`src/rtl/pc_pkg.sv`:
```
// Shared types and constants for the fetch-stage program counter.
// Used by pc_next_sel and program_counter. The optional alignment check
// (macro PC_ALIGN_CHECK_EN) uses the pc_is_misaligned helper below.
package pc_pkg;

    // Default geometry of the RV32I instruction address.
    localparam int          PC_WIDTH        = 32;
    localparam logic [31:0] PC_RESET_VECTOR = 32'h0000_0000;
    localparam int          PC_INC_STEP     = 4;

    typedef logic [PC_WIDTH-1:0] pc_t;

    // Action taken by the PC register on the next rising edge.
    typedef enum logic [1:0] {
        PC_HOLD = 2'd0,
        PC_INC  = 2'd1,
        PC_LOAD = 2'd2
    } pc_sel_e;

    // Priority decode: a load always beats an increment in the same cycle.
    function automatic pc_sel_e pc_sel_decode(input logic load, input logic increment);
        pc_sel_e sel;
        if (load) begin
            sel = PC_LOAD;
        end else if (increment) begin
            sel = PC_INC;
        end else begin
            sel = PC_HOLD;
        end
        return sel;
    endfunction

    // RV32I instructions are word aligned; any nonzero low bit pair is off-word.
    function automatic logic pc_is_misaligned(input logic [1:0] low_bits);
        return (low_bits != 2'b00);
    endfunction

endpackage : pc_pkg

```
`src/rtl/pc_next_sel.sv`:
```
// Combinational next-PC selection: decodes load/increment into a pc_sel_e
// and produces the candidate next PC. Contains no state; the parent owns
// the PC register.
module pc_next_sel
    import pc_pkg::*;
#(
    parameter int WIDTH    = PC_WIDTH,
    parameter int INC_STEP = PC_INC_STEP
) (
    input  logic             i_load,
    input  logic             i_increment,
    input  logic [WIDTH-1:0] i_pc_cur,
    input  logic [WIDTH-1:0] i_pc_target,
    output pc_sel_e          o_sel,
    output logic [WIDTH-1:0] o_pc_next
);

    // Step sized to the address width so the add wraps modulo 2^WIDTH.
    localparam logic [WIDTH-1:0] STEP = WIDTH'(INC_STEP);

    pc_sel_e w_sel;

    // Priority decode of the controls and the matching next-PC mux.
    always_comb begin
        w_sel     = pc_sel_decode(i_load, i_increment);
        o_pc_next = i_pc_cur;
        case (w_sel)
            PC_LOAD: o_pc_next = i_pc_target;
            PC_INC:  o_pc_next = i_pc_cur + STEP;
            default: o_pc_next = i_pc_cur;
        endcase
    end

    assign o_sel = w_sel;

endmodule : pc_next_sel

```
`src/rtl/program_counter.sv`:
```
// Fetch-stage program counter for the RV32I core.
// Holds the current instruction address; each edge it holds, loads a
// branch/jump target or advances by one instruction. Output is purely
// registered. Optional macro PC_ALIGN_CHECK_EN adds a registered
// 'misaligned' flag reflecting the low two bits of the last loaded target.
module program_counter
    import pc_pkg::*;
#(
    parameter int               WIDTH        = PC_WIDTH,
    parameter logic [WIDTH-1:0] RESET_VECTOR = WIDTH'(PC_RESET_VECTOR),
    parameter int               INC_STEP     = PC_INC_STEP
) (
    input  logic             clk,
    input  logic             rst,
    input  logic             load,
    input  logic             increment,
    input  logic [WIDTH-1:0] instruction_in,
    output logic [WIDTH-1:0] instruction_out
`ifdef PC_ALIGN_CHECK_EN
    ,
    output logic             misaligned
`endif
);

    logic [WIDTH-1:0] r_pc;
    logic [WIDTH-1:0] w_pc_next;
    pc_sel_e          w_sel;

    pc_next_sel #(
        .WIDTH    (WIDTH),
        .INC_STEP (INC_STEP)
    ) u_next_sel (
        .i_load      (load),
        .i_increment (increment),
        .i_pc_cur    (r_pc),
        .i_pc_target (instruction_in),
        .o_sel       (w_sel),
        .o_pc_next   (w_pc_next)
    );

    // PC register: async reset to the vector, otherwise enabled whenever the
    // selector asks for a change (hold edges leave the flops untouched).
    always_ff @(posedge clk or posedge rst) begin
        if (rst) begin
            r_pc <= RESET_VECTOR;
        end else if (w_sel != PC_HOLD) begin
            r_pc <= w_pc_next;
        end
    end

    assign instruction_out = r_pc;

`ifdef PC_ALIGN_CHECK_EN
    logic r_misaligned;

    // Alignment flag: refreshed only on load edges, sticky across inc/hold.
    always_ff @(posedge clk or posedge rst) begin
        if (rst) begin
            r_misaligned <= 1'b0;
        end else if (w_sel == PC_LOAD) begin
            r_misaligned <= pc_is_misaligned(instruction_in[1:0]);
        end
    end

    assign misaligned = r_misaligned;
`endif

endmodule : program_counter

```
`config.mk`:
```
export PLATFORM = asap7
export DESIGN_NAME = program_counter
export DESIGN_NICKNAME = d
export VERILOG_FILES = /design/src/rtl/pc_pkg.sv /design/src/rtl/pc_next_sel.sv /design/src/rtl/program_counter.sv
export SDC_FILE = /design/constraint.sdc
export NUM_CORES = 1
export LEC_CHECK = 0
export BUFFER_PORTS_ARGS = -buffer_cell BUFx2_ASAP7_75t_R
export CAP_MARGIN = 20
export CORE_ASPECT_RATIO = 0.8
export CORE_MARGIN = 0.5
export CORE_UTILIZATION = 41
export CORNER = WC
export DETAILED_ROUTE_END_ITERATION = 12
export PLACE_DENSITY = 0.67
export SLEW_MARGIN = 20
export SYNTH_ARGS = -nofsm -noshare
export SYNTH_HDL_FRONTEND = slang
export SYNTH_SLANG_ARGS = --single-unit
```
`constraint.sdc`:
```
# times in ps, capacitances in fF
create_clock -name clk -period 530 [get_ports clk]
set_input_delay 79.5 -clock clk [delete_from_list [all_inputs] [get_ports clk]]
set_output_delay 79.5 -clock clk [all_outputs]
set_load 5 [all_outputs]
```
* After elaboration in Yosys (flattened, before gate mapping)
Index checks and enable logic that the tools add are counted.
** Cells by class
- Add/sub/neg operators :: 1
- $mul :: 0
- Divide/modulo/power cells :: 0
- Order comparisons :: 0
- Equal/unequal tests :: 2
- Shift-type cells :: 0
- Muxes and demuxes :: 3
- Bitwise operators :: 0
- Reductions and logical operators :: 3
** Operator list (count)
- case mux 32 bit (2 select lines) :: 1
- adder 32 x 3 -> 32 bit, second input constant :: 1
- nonzero test 2 bit :: 2
- == test 2 x 1 -> 1 bit, second input constant :: 1
- == test 2 bit, second input constant :: 1
- two-way mux 2 bit :: 1
- AND reduction 2 bit :: 1
- two-way mux 1 bit :: 1
** Storage, ports and cells
- Register bits :: 32
- Bits in latches :: 0
- RAM bits :: 0
- Memory bits (read-only) :: 0
- Output and inout port bits :: 32
- Logic and storage cells :: 10
- Memories kept :: 0

* Longest topological paths before layout
Gate-level depths: netlist of the first run.
- Depth after elaboration :: 5
- Depth in mapped cells :: 6

* Cells and area by module
A second synthesis of the first run with hierarchy kept.
** Second synthesis, totals
- Cells, all modules :: 340
- Area total of the unflattened synthesis :: 43.725 sq um
** Modules (own cells, without submodules)
- pc_next_sel :: instances 1, cells an instance 200, area an instance 22.409 sq um, sequential area each 0.000 sq um
- program_counter :: instances 1, cells an instance 140, area an instance 21.316 sq um, sequential area each 12.131 sq um

* Worst setup path after synthesis of the first run
Ideal clock, no wire load.
- Kind :: reg-to-reg
- From :: reg r_pc[3] (netlist: instruction_out[3])
- To :: reg r_pc[26] (netlist: instruction_out[26])
- Library setup time :: 34.0 ps
- Arrival :: 451.5 ps
- Data required time :: 496.0 ps
- Slack :: 44.5 ps
- Stages on the path, launching flop included :: 7
- Path buffers :: 1
- Cells stage by stage :: DFFASRHQNx1 -> OR5x1 -> OR5x2 -> BUFx6f -> OR4x1 -> XNOR2x1 -> AO21x2
** On the way
- Word-level cells in the longest chain between the ends :: 2
** Ends and longest elaborated chain
- start, declared :: RTL line program_counter.sv:25 : logic [WIDTH-1:0] r_pc;
- start signal, assigned :: RTL line program_counter.sv:47 : r_pc <= w_pc_next;
- adder 32 x 3 -> 32 bit :: RTL line pc_next_sel.sv:29 : PC_INC: o_pc_next = i_pc_cur + STEP;
- case mux 32 bit (2 select lines) :: RTL line pc_next_sel.sv:27 : case (w_sel)
No other way between the ends.
A chain may end at the register's enable or synchronous reset.

* Final worst setup path of the first run
- From :: reg r_pc[5] (netlist: instruction_out[5])
- To :: reg r_pc[24] (netlist: instruction_out[24])
The elaborated chain is that of the path after synthesis.

==> flow_metrics.py, run 1 <==
metrics = {
    "detailed_routing": {
        "antenna_left": 0,
        "vias": 2192,
        "route.detailed.vias_per_inst": 5.94,
        "detail_route.wirelength_um": 576,
        "drc": 0,
        "drtPass1Iterations": 2,
        "routedWlPerCell_um": 1.56,
        "drt-initial-drc-count": 42,
    },
    "floorplan": {
        "fp.dieH_um": 8.43,
        "initial_core_util": 0.421,
        "number_of_i_o_pins": 68,
        "design.core.area_um2": 67.3,
        "floorplan.die.width_um": 10.3,
        "fp-row-count": 27,
        "fp.dieArea_um2": 86.8,
    },
    "layout": {
        "fillCellCount": 412,
        "final_cells": 369,
        "num_antenna_cells": 0,
        "sequential_cell_area_um2": 12.1,
        "fin_area_um2": 37.0,
        "drive_gt1_frac": 0.441,
        "fin_nets": 350,
        "largest_reg_flops": 32,
        "area_of_combinational_cells_with_multiple_inputs_um2": 14.0,
        "area_growth_syn_to_layout_pct": 30.7,
    },
    "cts": {
        "tritoncts_num_sinks": 32,
        "path_clk_slew_ps": 50,
        "post_cts_hold_buffer_count": 0,
        "clock_latency_late_sink_ps": 77,
        "cts.path.max_buffers": 2,
        "cts_setup_buffers": 0,
        "cts_inserted_buffers": 5,
        "clk_root_buffer_cell": "BUFx2_ASAP7_75t_R",
        "h_tree_lvl_count": 2,
        "cts_tree": "done",
        "cts_resized": 0,
    },
    "power": {
        "power_leakage_nw": 336,
        "power.ir.vdd_worst_uv": 1060,
        "power_per_cell_area_nw_per_um2": 3750,
    },
    "critical_path": {
        "timing_worst_setup_path_type": "register to register",
        "worst_setup_path_start_kind": "register",
        "worst-endpoint-arrival_ps": 549,
        "data_required_critical_path_ps": 578,
        "worst_setup_path_end_kind": "register",
        "crit_fanout": 12,
    },
    "timing": {
        "final-max-slew-violation-count": 0,
        "worst_slew_margin_rel": 0.309,
        "finalWorstPathRequiredPeriod_ps": 501,
        "setup-violations-final": 0,
        "worstMarginPinSlew_ps": 221,
        "tns_ps": 0,
        "timing.fmax_ghz": 2.00,
        "timing.hold.ws_ps": 22.5,
        "layout_worst_path_cycle_share": 0.944,
        "timing.final.hold_violations": 0,
        "final.setup_skew_ps": 8.76,
        "grt_setup_unrepaired": "false",
    },
    "logic_synthesis": {
        "synth.cell_area_um2": 28.3,
        "synth.lib_cells_used.distinct": 24,
        "synthesis.yosys.warnings": 1,
        "synth_async_sr_flop_share": 1.00,
        "synth_seq_area_share": 0.428,
        "yosysMostFrequentCell": "INVx1_ASAP7_75t_R",
        "synth.avg_cell_area_um2": 0.137,
        "netlist_instances": 207,
        "synth.ff_latch_count": 32,
        "ys_dominant_reg_cell": "DFFASRHQNx1_ASAP7_75t_R",
        "netlist.area_leader.share": 0.428,
        "synth.largest_area_cell": "DFFASRHQNx1_ASAP7_75t_R",
        "synth_top_cells_by_count": "INVx1_ASAP7_75t_R (35), DFFASRHQNx1_ASAP7_75t_R (32), AO21x1_ASAP7_75t_R (28)",
        "synth_top_cells_by_area": "DFFASRHQNx1_ASAP7_75t_R (43%), XNOR2x2_ASAP7_75t_R (10%), AO21x1_ASAP7_75t_R (8.6%), AND2x2_ASAP7_75t_R (7.4%), INVx1_ASAP7_75t_R (5.4%)",
    },
    "placement": {
        "numPlacedInstances": 361,
        "detailed_place_hpwl_um": 432,
        "place.gp.congestion": 0.554,
        "post_dp_cell_area_um2": 36.2,
        "numPortBuffers": 67,
    },
    "grt": {
        "pin_count_of_the_biggest_net_entering_global_routing": 36,
        "first_global_vias": 2149,
        "grt_pass1_wl_um": 945,
        "grt.overflow.total": 0,
        "globalRouteTotalUtil": 0.0865,
    },
    "job": {
        "drv.max_cap_violation_count": 0,
    },
    "hold_path": {
        "hp-class": "input port to register",
    },
    "outcome": {
        "run_status": "finished clean",
    },
}
[layout make-up]
class                      instances  share of cell area
tie                               32              0.0378
multi-input combinational        131               0.377
inverter                          35              0.0417
clock inverter                     1             0.00197
tap                               54              0.0425
timing repair buffer              77               0.152
sequential                        32               0.328
clock buffer                       7              0.0193
[layout by cell type, fill, tap and decap left out]
master / count
BUFx8_ASAP7_75t_R: 2
OR4x1_ASAP7_75t_R: 9
INVx3_ASAP7_75t_R: 1
AND2x2_ASAP7_75t_R: 24
XNOR2x2_ASAP7_75t_R: 18
NOR2x1_ASAP7_75t_R: 3
DFFASRHQNx1_ASAP7_75t_R: 32
XNOR2x1_ASAP7_75t_R: 6
TIEHIx1_ASAP7_75t_R: 32
OR5x2_ASAP7_75t_R: 1
OR2x2_ASAP7_75t_R: 2
AO221x1_ASAP7_75t_R: 1
AO21x1_ASAP7_75t_R: 28
INVx1_ASAP7_75t_R: 34
OR4x2_ASAP7_75t_R: 4
OR3x1_ASAP7_75t_R: 14
NAND2x1_ASAP7_75t_R: 3
AND3x1_ASAP7_75t_R: 6
BUFx2_ASAP7_75t_R: 82
AOI21x1_ASAP7_75t_R: 1
AO21x2_ASAP7_75t_R: 2
OR2x4_ASAP7_75t_R: 1
INVx2_ASAP7_75t_R: 1
OAI21x1_ASAP7_75t_R: 4
OA211x2_ASAP7_75t_R: 1
OR5x1_ASAP7_75t_R: 3
[where the power goes]
group / switching [mW] / leakage, nW / internal (mW)
sequential: 0.00425 / 76.0 / 0.0500
combinational: 0.0260 / 248 / 0.0209
clock: 0.0193 / 12.4 / 0.0181
total: 0.0495 / 336 / 0.0889
[worst max-delay path, cell delays in order (launching register included)]
cell and delay (ps):
DFFASRHQNx1_ASAP7_75t_R 114, OR5x1_ASAP7_75t_R 84, OR5x2_ASAP7_75t_R 120, OR4x2_ASAP7_75t_R 79, XNOR2x2_ASAP7_75t_R 46, AO21x1_ASAP7_75t_R 27
[logic make-up (layout without fill, tap and decap cells)]
family	Yosys count	in the layout	synth area share
and+or+nand+nor	70	70	0.231
buffers and inverters	43	120	0.0772
AOI/OAI and AO/OA	37	37	0.124
DFF	32	32	0.428
xor gates and xnor gates	24	24	0.139
other	1	32	0.00154
[routing by layer]
| metal | vias up | wire length, µm | global-route usage |
|---|---|---|---|
| M3 | 143 | 273 | 0.165 |
| M5 | 0 | 23 | 0.0280 |
| M6 | 0 | 0 | 0 |
| M1 | 848 | - | - |
| M4 | 45 | 43 | 0.0256 |
| M2 | 1156 | 235 | 0.205 |
| M7 | - | 0 | 0 |
[through the flow]
step           power (mW)  setup WS (ps)  utilization
3_5_place_dp        0.103           36.4        0.538
4_1_cts             0.140           34.2        0.550
2_1_floorplan      0.0894           44.5            -
6_report            0.139           29.5        0.550
5_1_grt             0.144           25.5        0.550
3_3_place_gp        0.102           45.2        0.538
[path summary, 6_finish.rpt]
path | to | start | slack, ps | depth (start not counted)
min in group asynchronous | instruction_out[28] | rst | 50 | 2
setup reg to reg | instruction_out[24] | instruction_out[5] | 29 | 5
max in group asynchronous | instruction_out[15] | rst | 425 | 2
hold reg to reg | instruction_out[1] | instruction_out[1] | 101 | 2
setup / recovery | instruction_out[24] | instruction_out[5] | 29 | 5
hold / removal | instruction_out[3] | instruction_in[3] | 22 | 2
(Power assumes the default switching activity.)
==> run 2: changes to the inputs <==
BUFFER_PORTS_ARGS = -buffer_cell BUFx4_ASAP7_75t_R   (was -buffer_cell BUFx2_ASAP7_75t_R)
==> run 2 against run 1 <==
Compared with the run above:
- combinational power up 11%
- largest cell class unchanged
- clock skew about the same
- critical path depth unchanged
- utilization up 3.2 points
- cell count up 0.27%
==> flow_metrics.py, run 2 (synthesis results as in run 1) <==
metrics = {
    "cts": {
        "cts_tree": "done",
        "tritoncts_num_sinks": 32,
        "clock_latency_late_sink_ps": 77,
        "path_clk_slew_ps": 51,
        "h_tree_lvl_count": 2,
        "cts_resized": 0,
        "clk_root_buffer_cell": "BUFx2_ASAP7_75t_R",
        "cts_inserted_buffers": 5,
        "cts.path.max_buffers": 2,
        "cts_setup_buffers": 0,
        "post_cts_hold_buffer_count": 0,
    },
    "critical_path": {
        "worst_setup_path_end_kind": "register",
        "critical_path.max_stage_delay_ps": 119,
        "worst-endpoint-arrival_ps": 548,
        "critical_path.n_buffers_inverters": 0,
        "critPathTopFamily": "simple AND/OR/NAND/NOR gates",
        "timing.critical_path.slowest_stage_cell": "OR5x2_ASAP7_75t_R",
        "crit_fanout": 12,
        "data_required_critical_path_ps": 582,
        "timing_worst_setup_path_type": "register to register",
        "worst_setup_path_start_kind": "register",
        "cp_cell_sequence": "OR5x1 -> OR5x2 -> OR4x2 -> XNOR2x2 -> AO21x1",
    },
    "floorplan": {
        "initial_core_util": 0.421,
        "design.core.area_um2": 67.3,
        "fp-row-count": 27,
        "fp.dieArea_um2": 86.8,
        "number_of_i_o_pins": 68,
        "floorplan.die.width_um": 10.3,
        "fp.dieH_um": 8.43,
    },
    "grt": {
        "first_global_vias": 2160,
        "globalRouteTotalUtil": 0.0843,
        "grt.overflow.total": 0,
        "grt_pass1_wl_um": 935,
        "pin_count_of_the_biggest_net_entering_global_routing": 37,
    },
    "timing": {
        "tns_ps": 0,
        "finalWorstPathRequiredPeriod_ps": 496,
        "grt_setup_unrepaired": "false",
        "worstMarginPinSlew_ps": 216,
        "layout_worst_path_cycle_share": 0.936,
        "timing.final.hold_violations": 0,
        "final.setup_skew_ps": 8.73,
        "final-max-slew-violation-count": 0,
        "setup-violations-final": 0,
        "timing.fmax_ghz": 2.02,
        "worst_slew_margin_rel": 0.326,
    },
    "detailed_routing": {
        "vias": 2155,
        "routedWlPerCell_um": 1.52,
        "antenna_left": 0,
        "drt-initial-drc-count": 39,
        "drtPass1Iterations": 3,
        "detail_route.wirelength_um": 563,
        "drc": 0,
        "route.detailed.vias_per_inst": 5.82,
    },
    "power": {
        "power.ir.vdd_worst_uv": 878,
        "cellInternalPower_mw": 0.101,
        "share_comb_of_total_power": 0.347,
        "post-layout-total-power_mw": 0.151,
        "power_per_cell_area_nw_per_um2": 3850,
        "power_leakage_nw": 393,
        "power.share.clock": 0.292,
        "seqPwrFrac": 0.361,
        "swShare": 0.327,
        "netSwitchingPower_mw": 0.0493,
    },
    "outcome": {
        "run_status": "finished clean",
    },
    "layout": {
        "largest_reg_flops": 32,
        "layout.cells.most_common_list": "BUFx4_ASAP7_75t_R (67), INVx1_ASAP7_75t_R (34), DFFASRHQNx1_ASAP7_75t_R (32), TIEHIx1_ASAP7_75t_R (32), AO21x1_ASAP7_75t_R (28)",
        "area_growth_syn_to_layout_pct": 38.4,
        "drive_gt1_frac": 0.443,
        "fin_nets": 351,
        "num_antenna_cells": 0,
        "final_common_cell": "BUFx4_ASAP7_75t_R",
    },
    "placement": {
        "place.gp.congestion": 0.572,
        "numPortBuffers": 67,
        "detailed_place_hpwl_um": 421,
    },
    "hold_path": {
        "hp-class": "input port to register",
    },
    "job": {
        "drv.max_cap_violation_count": 0,
    },
}
[run 2: cell types whose count changed in the layout (fill, tap and decap cells not counted)]
cell	previous run	this run
BUFx4_ASAP7_75t_R	0	67
BUFx10_ASAP7_75t_R	0	2
BUFx2_ASAP7_75t_R	82	16
BUFx8_ASAP7_75t_R	2	1
INVx3_ASAP7_75t_R	1	0
[run 2: path summary, 6_finish.rpt]
path / startpoint / slack, ps / endpoint / depth (start not counted)
worst min register to register: instruction_out[1] / 100 / instruction_out[1] / 2
worst max-delay path: instruction_out[6] / 34 / instruction_out[29] / 5
worst min-delay path: instruction_in[12] / 34 / instruction_out[12] / 3
worst max register to register: instruction_out[6] / 34 / instruction_out[29] / 5
min in group asynchronous: rst / 58 / instruction_out[29] / 2
max in group asynchronous: rst / 417 / instruction_out[13] / 2
[run 2: cell type report]
type,count,area [µm²]
fill,394,28.1
multi-input combinational,131,14.0
sequential,32,12.1
timing repair buffer,78,7.64
tap,54,1.57
inverter,35,1.55
tie,32,1.40
clock buffer,8,0.948
[run 2: tightest hold or removal path, cell delays in order]
cell and delay (ps):
BUFx4_ASAP7_75t_R 35, AOI21x1_ASAP7_75t_R 17, NAND2x1_ASAP7_75t_R 11
[run 2: routing by layer]
layer	vias to the layer above	track usage	routed length, µm
M3	126	0.162	264
M6	0	0	0
M4	48	0.0233	44
M5	0	0.0315	26
M1	849	-	-
M7	-	0	0
M2	1132	0.196	227
[run 2: power by group through the flow]
| stage | combinational (mW) | sequential (mW) | clock (mW) |
|---|---|---|---|
| after global placement | 0.0524 | 0.0556 | 0 |
| after global routing | 0.0546 | 0.0549 | 0.0462 |
| after floorplan | 0.0337 | 0.0557 | 0 |
| after CTS | 0.0526 | 0.0544 | 0.0443 |
| final | 0.0523 | 0.0545 | 0.0439 |
| after detailed placement | 0.0524 | 0.0557 | 0 |
[run 2: metrics by stage]
stage / hold slack (ps) / util / setup WS [ps] / cell area [µm²] / instances
global placement: 101 / 0.568 / 45.8 / 38.3 / 362
floorplan: 86.0 / - / 44.5 / 29.7 / 238
detailed placement: 101 / 0.568 / 40.1 / 38.3 / 362
CTS: 31.4 / 0.582 / 33.4 / 39.2 / 370
global route: 26.6 / 0.582 / 21.2 / 39.2 / 370
finish: 34.0 / 0.582 / 33.8 / 39.2 / 370
==> run 3: changes to the inputs <==
CORE_ASPECT_RATIO = default   (was 0.8)
==> run 3 against run 2 <==
Compared with the run above:
- count of clock-buffer cells in the layout shrank 2
- clock skew up 0.40 ps
- clock power shrank 20%
- via count is 1.6% higher
- first-iteration DRC count decreased by 26%
- combinational power about the same
- register-to-register slack worse by 2 ps
==> flow_metrics.py, run 3 (synthesis results as in run 1) <==
metrics = {
    "outcome": {
        "run_status": "finished clean",
    },
    "power": {
        "seqPwrFrac": 0.383,
        "power.share.clock": 0.247,
        "share_comb_of_total_power": 0.370,
        "cellInternalPower_mw": 0.0914,
        "netSwitchingPower_mw": 0.0499,
        "power_leakage_nw": 387,
        "swShare": 0.352,
        "power_per_cell_area_nw_per_um2": 3620,
        "power.ir.vdd_worst_uv": 904,
    },
    "timing": {
        "worstMarginPinSlew_ps": 214,
        "layout_worst_path_cycle_share": 0.941,
        "grt_setup_unrepaired": "false",
        "final-max-slew-violation-count": 0,
        "setup_slack_ps": 31.5,
        "setup-violations-final": 0,
        "final.setup_skew_ps": 9.13,
        "tns_ps": 0,
        "finalWorstPathRequiredPeriod_ps": 499,
        "timing.fmax_ghz": 2.01,
        "worst_slew_margin_rel": 0.332,
        "timing.final.hold_violations": 0,
        "timing.hold.ws_ps": 32.2,
    },
    "grt": {
        "grt_pass1_wl_um": 913,
        "globalRouteTotalUtil": 0.0810,
        "grt.overflow.total": 0,
        "first_global_vias": 2111,
        "pin_count_of_the_biggest_net_entering_global_routing": 36,
    },
    "detailed_routing": {
        "drt-initial-drc-count": 29,
        "drtPass1Iterations": 3,
        "drc": 0,
        "routedWlPerCell_um": 1.43,
        "detail_route.wirelength_um": 536,
        "vias": 2190,
        "route.detailed.vias_per_inst": 5.86,
        "antenna_left": 0,
    },
    "layout": {
        "drive_gt1_frac": 0.439,
        "area_growth_syn_to_layout_pct": 38.0,
        "fin_area_um2": 39.1,
        "layout.cells.most_common_list": "BUFx4_ASAP7_75t_R (67), INVx1_ASAP7_75t_R (34), DFFASRHQNx1_ASAP7_75t_R (32), TIEHIx1_ASAP7_75t_R (32), AO21x1_ASAP7_75t_R (28)",
        "num_antenna_cells": 0,
        "fin_nets": 349,
        "final_common_cell": "BUFx4_ASAP7_75t_R",
        "largest_reg_flops": 32,
    },
    "placement": {
        "detailedPlace.worstSlack_ps": 40.6,
        "place.gp.congestion": 0.513,
        "post_dp_cell_area_um2": 38.4,
        "detailed_place_hpwl_um": 416,
        "numPortBuffers": 67,
    },
    "critical_path": {
        "data_required_critical_path_ps": 581,
        "worst-endpoint-arrival_ps": 549,
        "cp_cell_sequence": "OR5x1 -> BUFx2 -> OR3x1 -> OR5x1 -> XNOR2x2 -> AO21x1",
        "worst_setup_path_start_kind": "register",
        "timing_worst_setup_path_type": "register to register",
        "crit_fanout": 7,
        "worst_setup_path_end_kind": "register",
        "timing.critical_path.slowest_stage_cell": "DFFASRHQNx1_ASAP7_75t_R",
        "critical-path-top-cell-by-count": "OR5x1_ASAP7_75t_R",
        "critical_path.max_stage_delay_ps": 115,
    },
    "floorplan": {
        "fp.dieArea_um2": 86.7,
        "number_of_i_o_pins": 68,
        "floorplan.die.width_um": 9.31,
        "fp-row-count": 30,
        "fp.dieH_um": 9.31,
        "initial_core_util": 0.423,
        "design.core.area_um2": 66.9,
    },
    "cts": {
        "cts_inserted_buffers": 5,
        "cts_tree": "done",
        "cts_setup_buffers": 0,
        "clock_latency_late_sink_ps": 78,
        "post_cts_hold_buffer_count": 0,
        "tritoncts_num_sinks": 32,
        "cts.path.max_buffers": 2,
        "path_clk_slew_ps": 52,
        "cts_resized": 0,
        "clk_root_buffer_cell": "BUFx2_ASAP7_75t_R",
        "h_tree_lvl_count": 2,
    },
    "hold_path": {
        "hp-class": "input port to register",
    },
    "job": {
        "drv.max_cap_violation_count": 0,
    },
}
## run 3: worst max-delay path, delay by kind of cell (launching register included)
| family | cells | cell delay [ps] |
|---|---|---|
| AOI/OAI and AO/OA | 1 | 26 |
| xor gates and xnor gates | 1 | 46 |
| buffers and inverters | 1 | 43 |
| DFF | 1 | 115 |
| and+or+nand+nor | 3 | 241 |
## run 3: layout make-up
cell class / count / area [µm²]
tap: 60 / 1.75
inverter: 35 / 1.55
multi-input combinational: 131 / 14.0
clock buffer: 6 / 0.569
clock inverter: 2 / 0.160
timing repair buffer: 76 / 7.57
sequential: 32 / 12.1
tie: 32 / 1.40
fill: 387 / 27.8
## run 3: worst paths after layout
kind,start,slack (ps),to,cells after the start
max in group asynchronous,rst,419,instruction_out[0],2
min in group asynchronous,rst,57,instruction_out[22],2
hold / removal,instruction_in[12],32,instruction_out[12],3
setup / recovery,instruction_out[6],31,instruction_out[18],6
setup reg to reg,instruction_out[6],31,instruction_out[18],6
hold reg to reg,instruction_out[0],100,instruction_out[0],2
## run 3: metrics by stage
step,utilization,power [mW],cells
final,0.584,0.142,374
after global routing,0.584,0.147,374
after CTS,0.584,0.143,374
after detailed placement,0.573,0.108,366
after global placement,0.573,0.108,366
after floorplan,-,0.0894,238
## run 3: per-layer routing
metal | routed length [µm] | global-route usage
M2 | 209 | 0.193
M5 | 25 | 0.0303
M7 | 0 | 0
M4 | 40 | 0.0230
M3 | 260 | 0.153
M6 | 0 | 0
## run 3: power groups by stage
stage,Clock [mW],Sequential [mW],Combinational [mW]
6_report,0.0350,0.0543,0.0523
5_1_grt,0.0376,0.0547,0.0548
4_1_cts,0.0357,0.0542,0.0527
3_5_place_dp,0,0.0555,0.0526
3_3_place_gp,0,0.0554,0.0526
2_1_floorplan,0,0.0557,0.0337
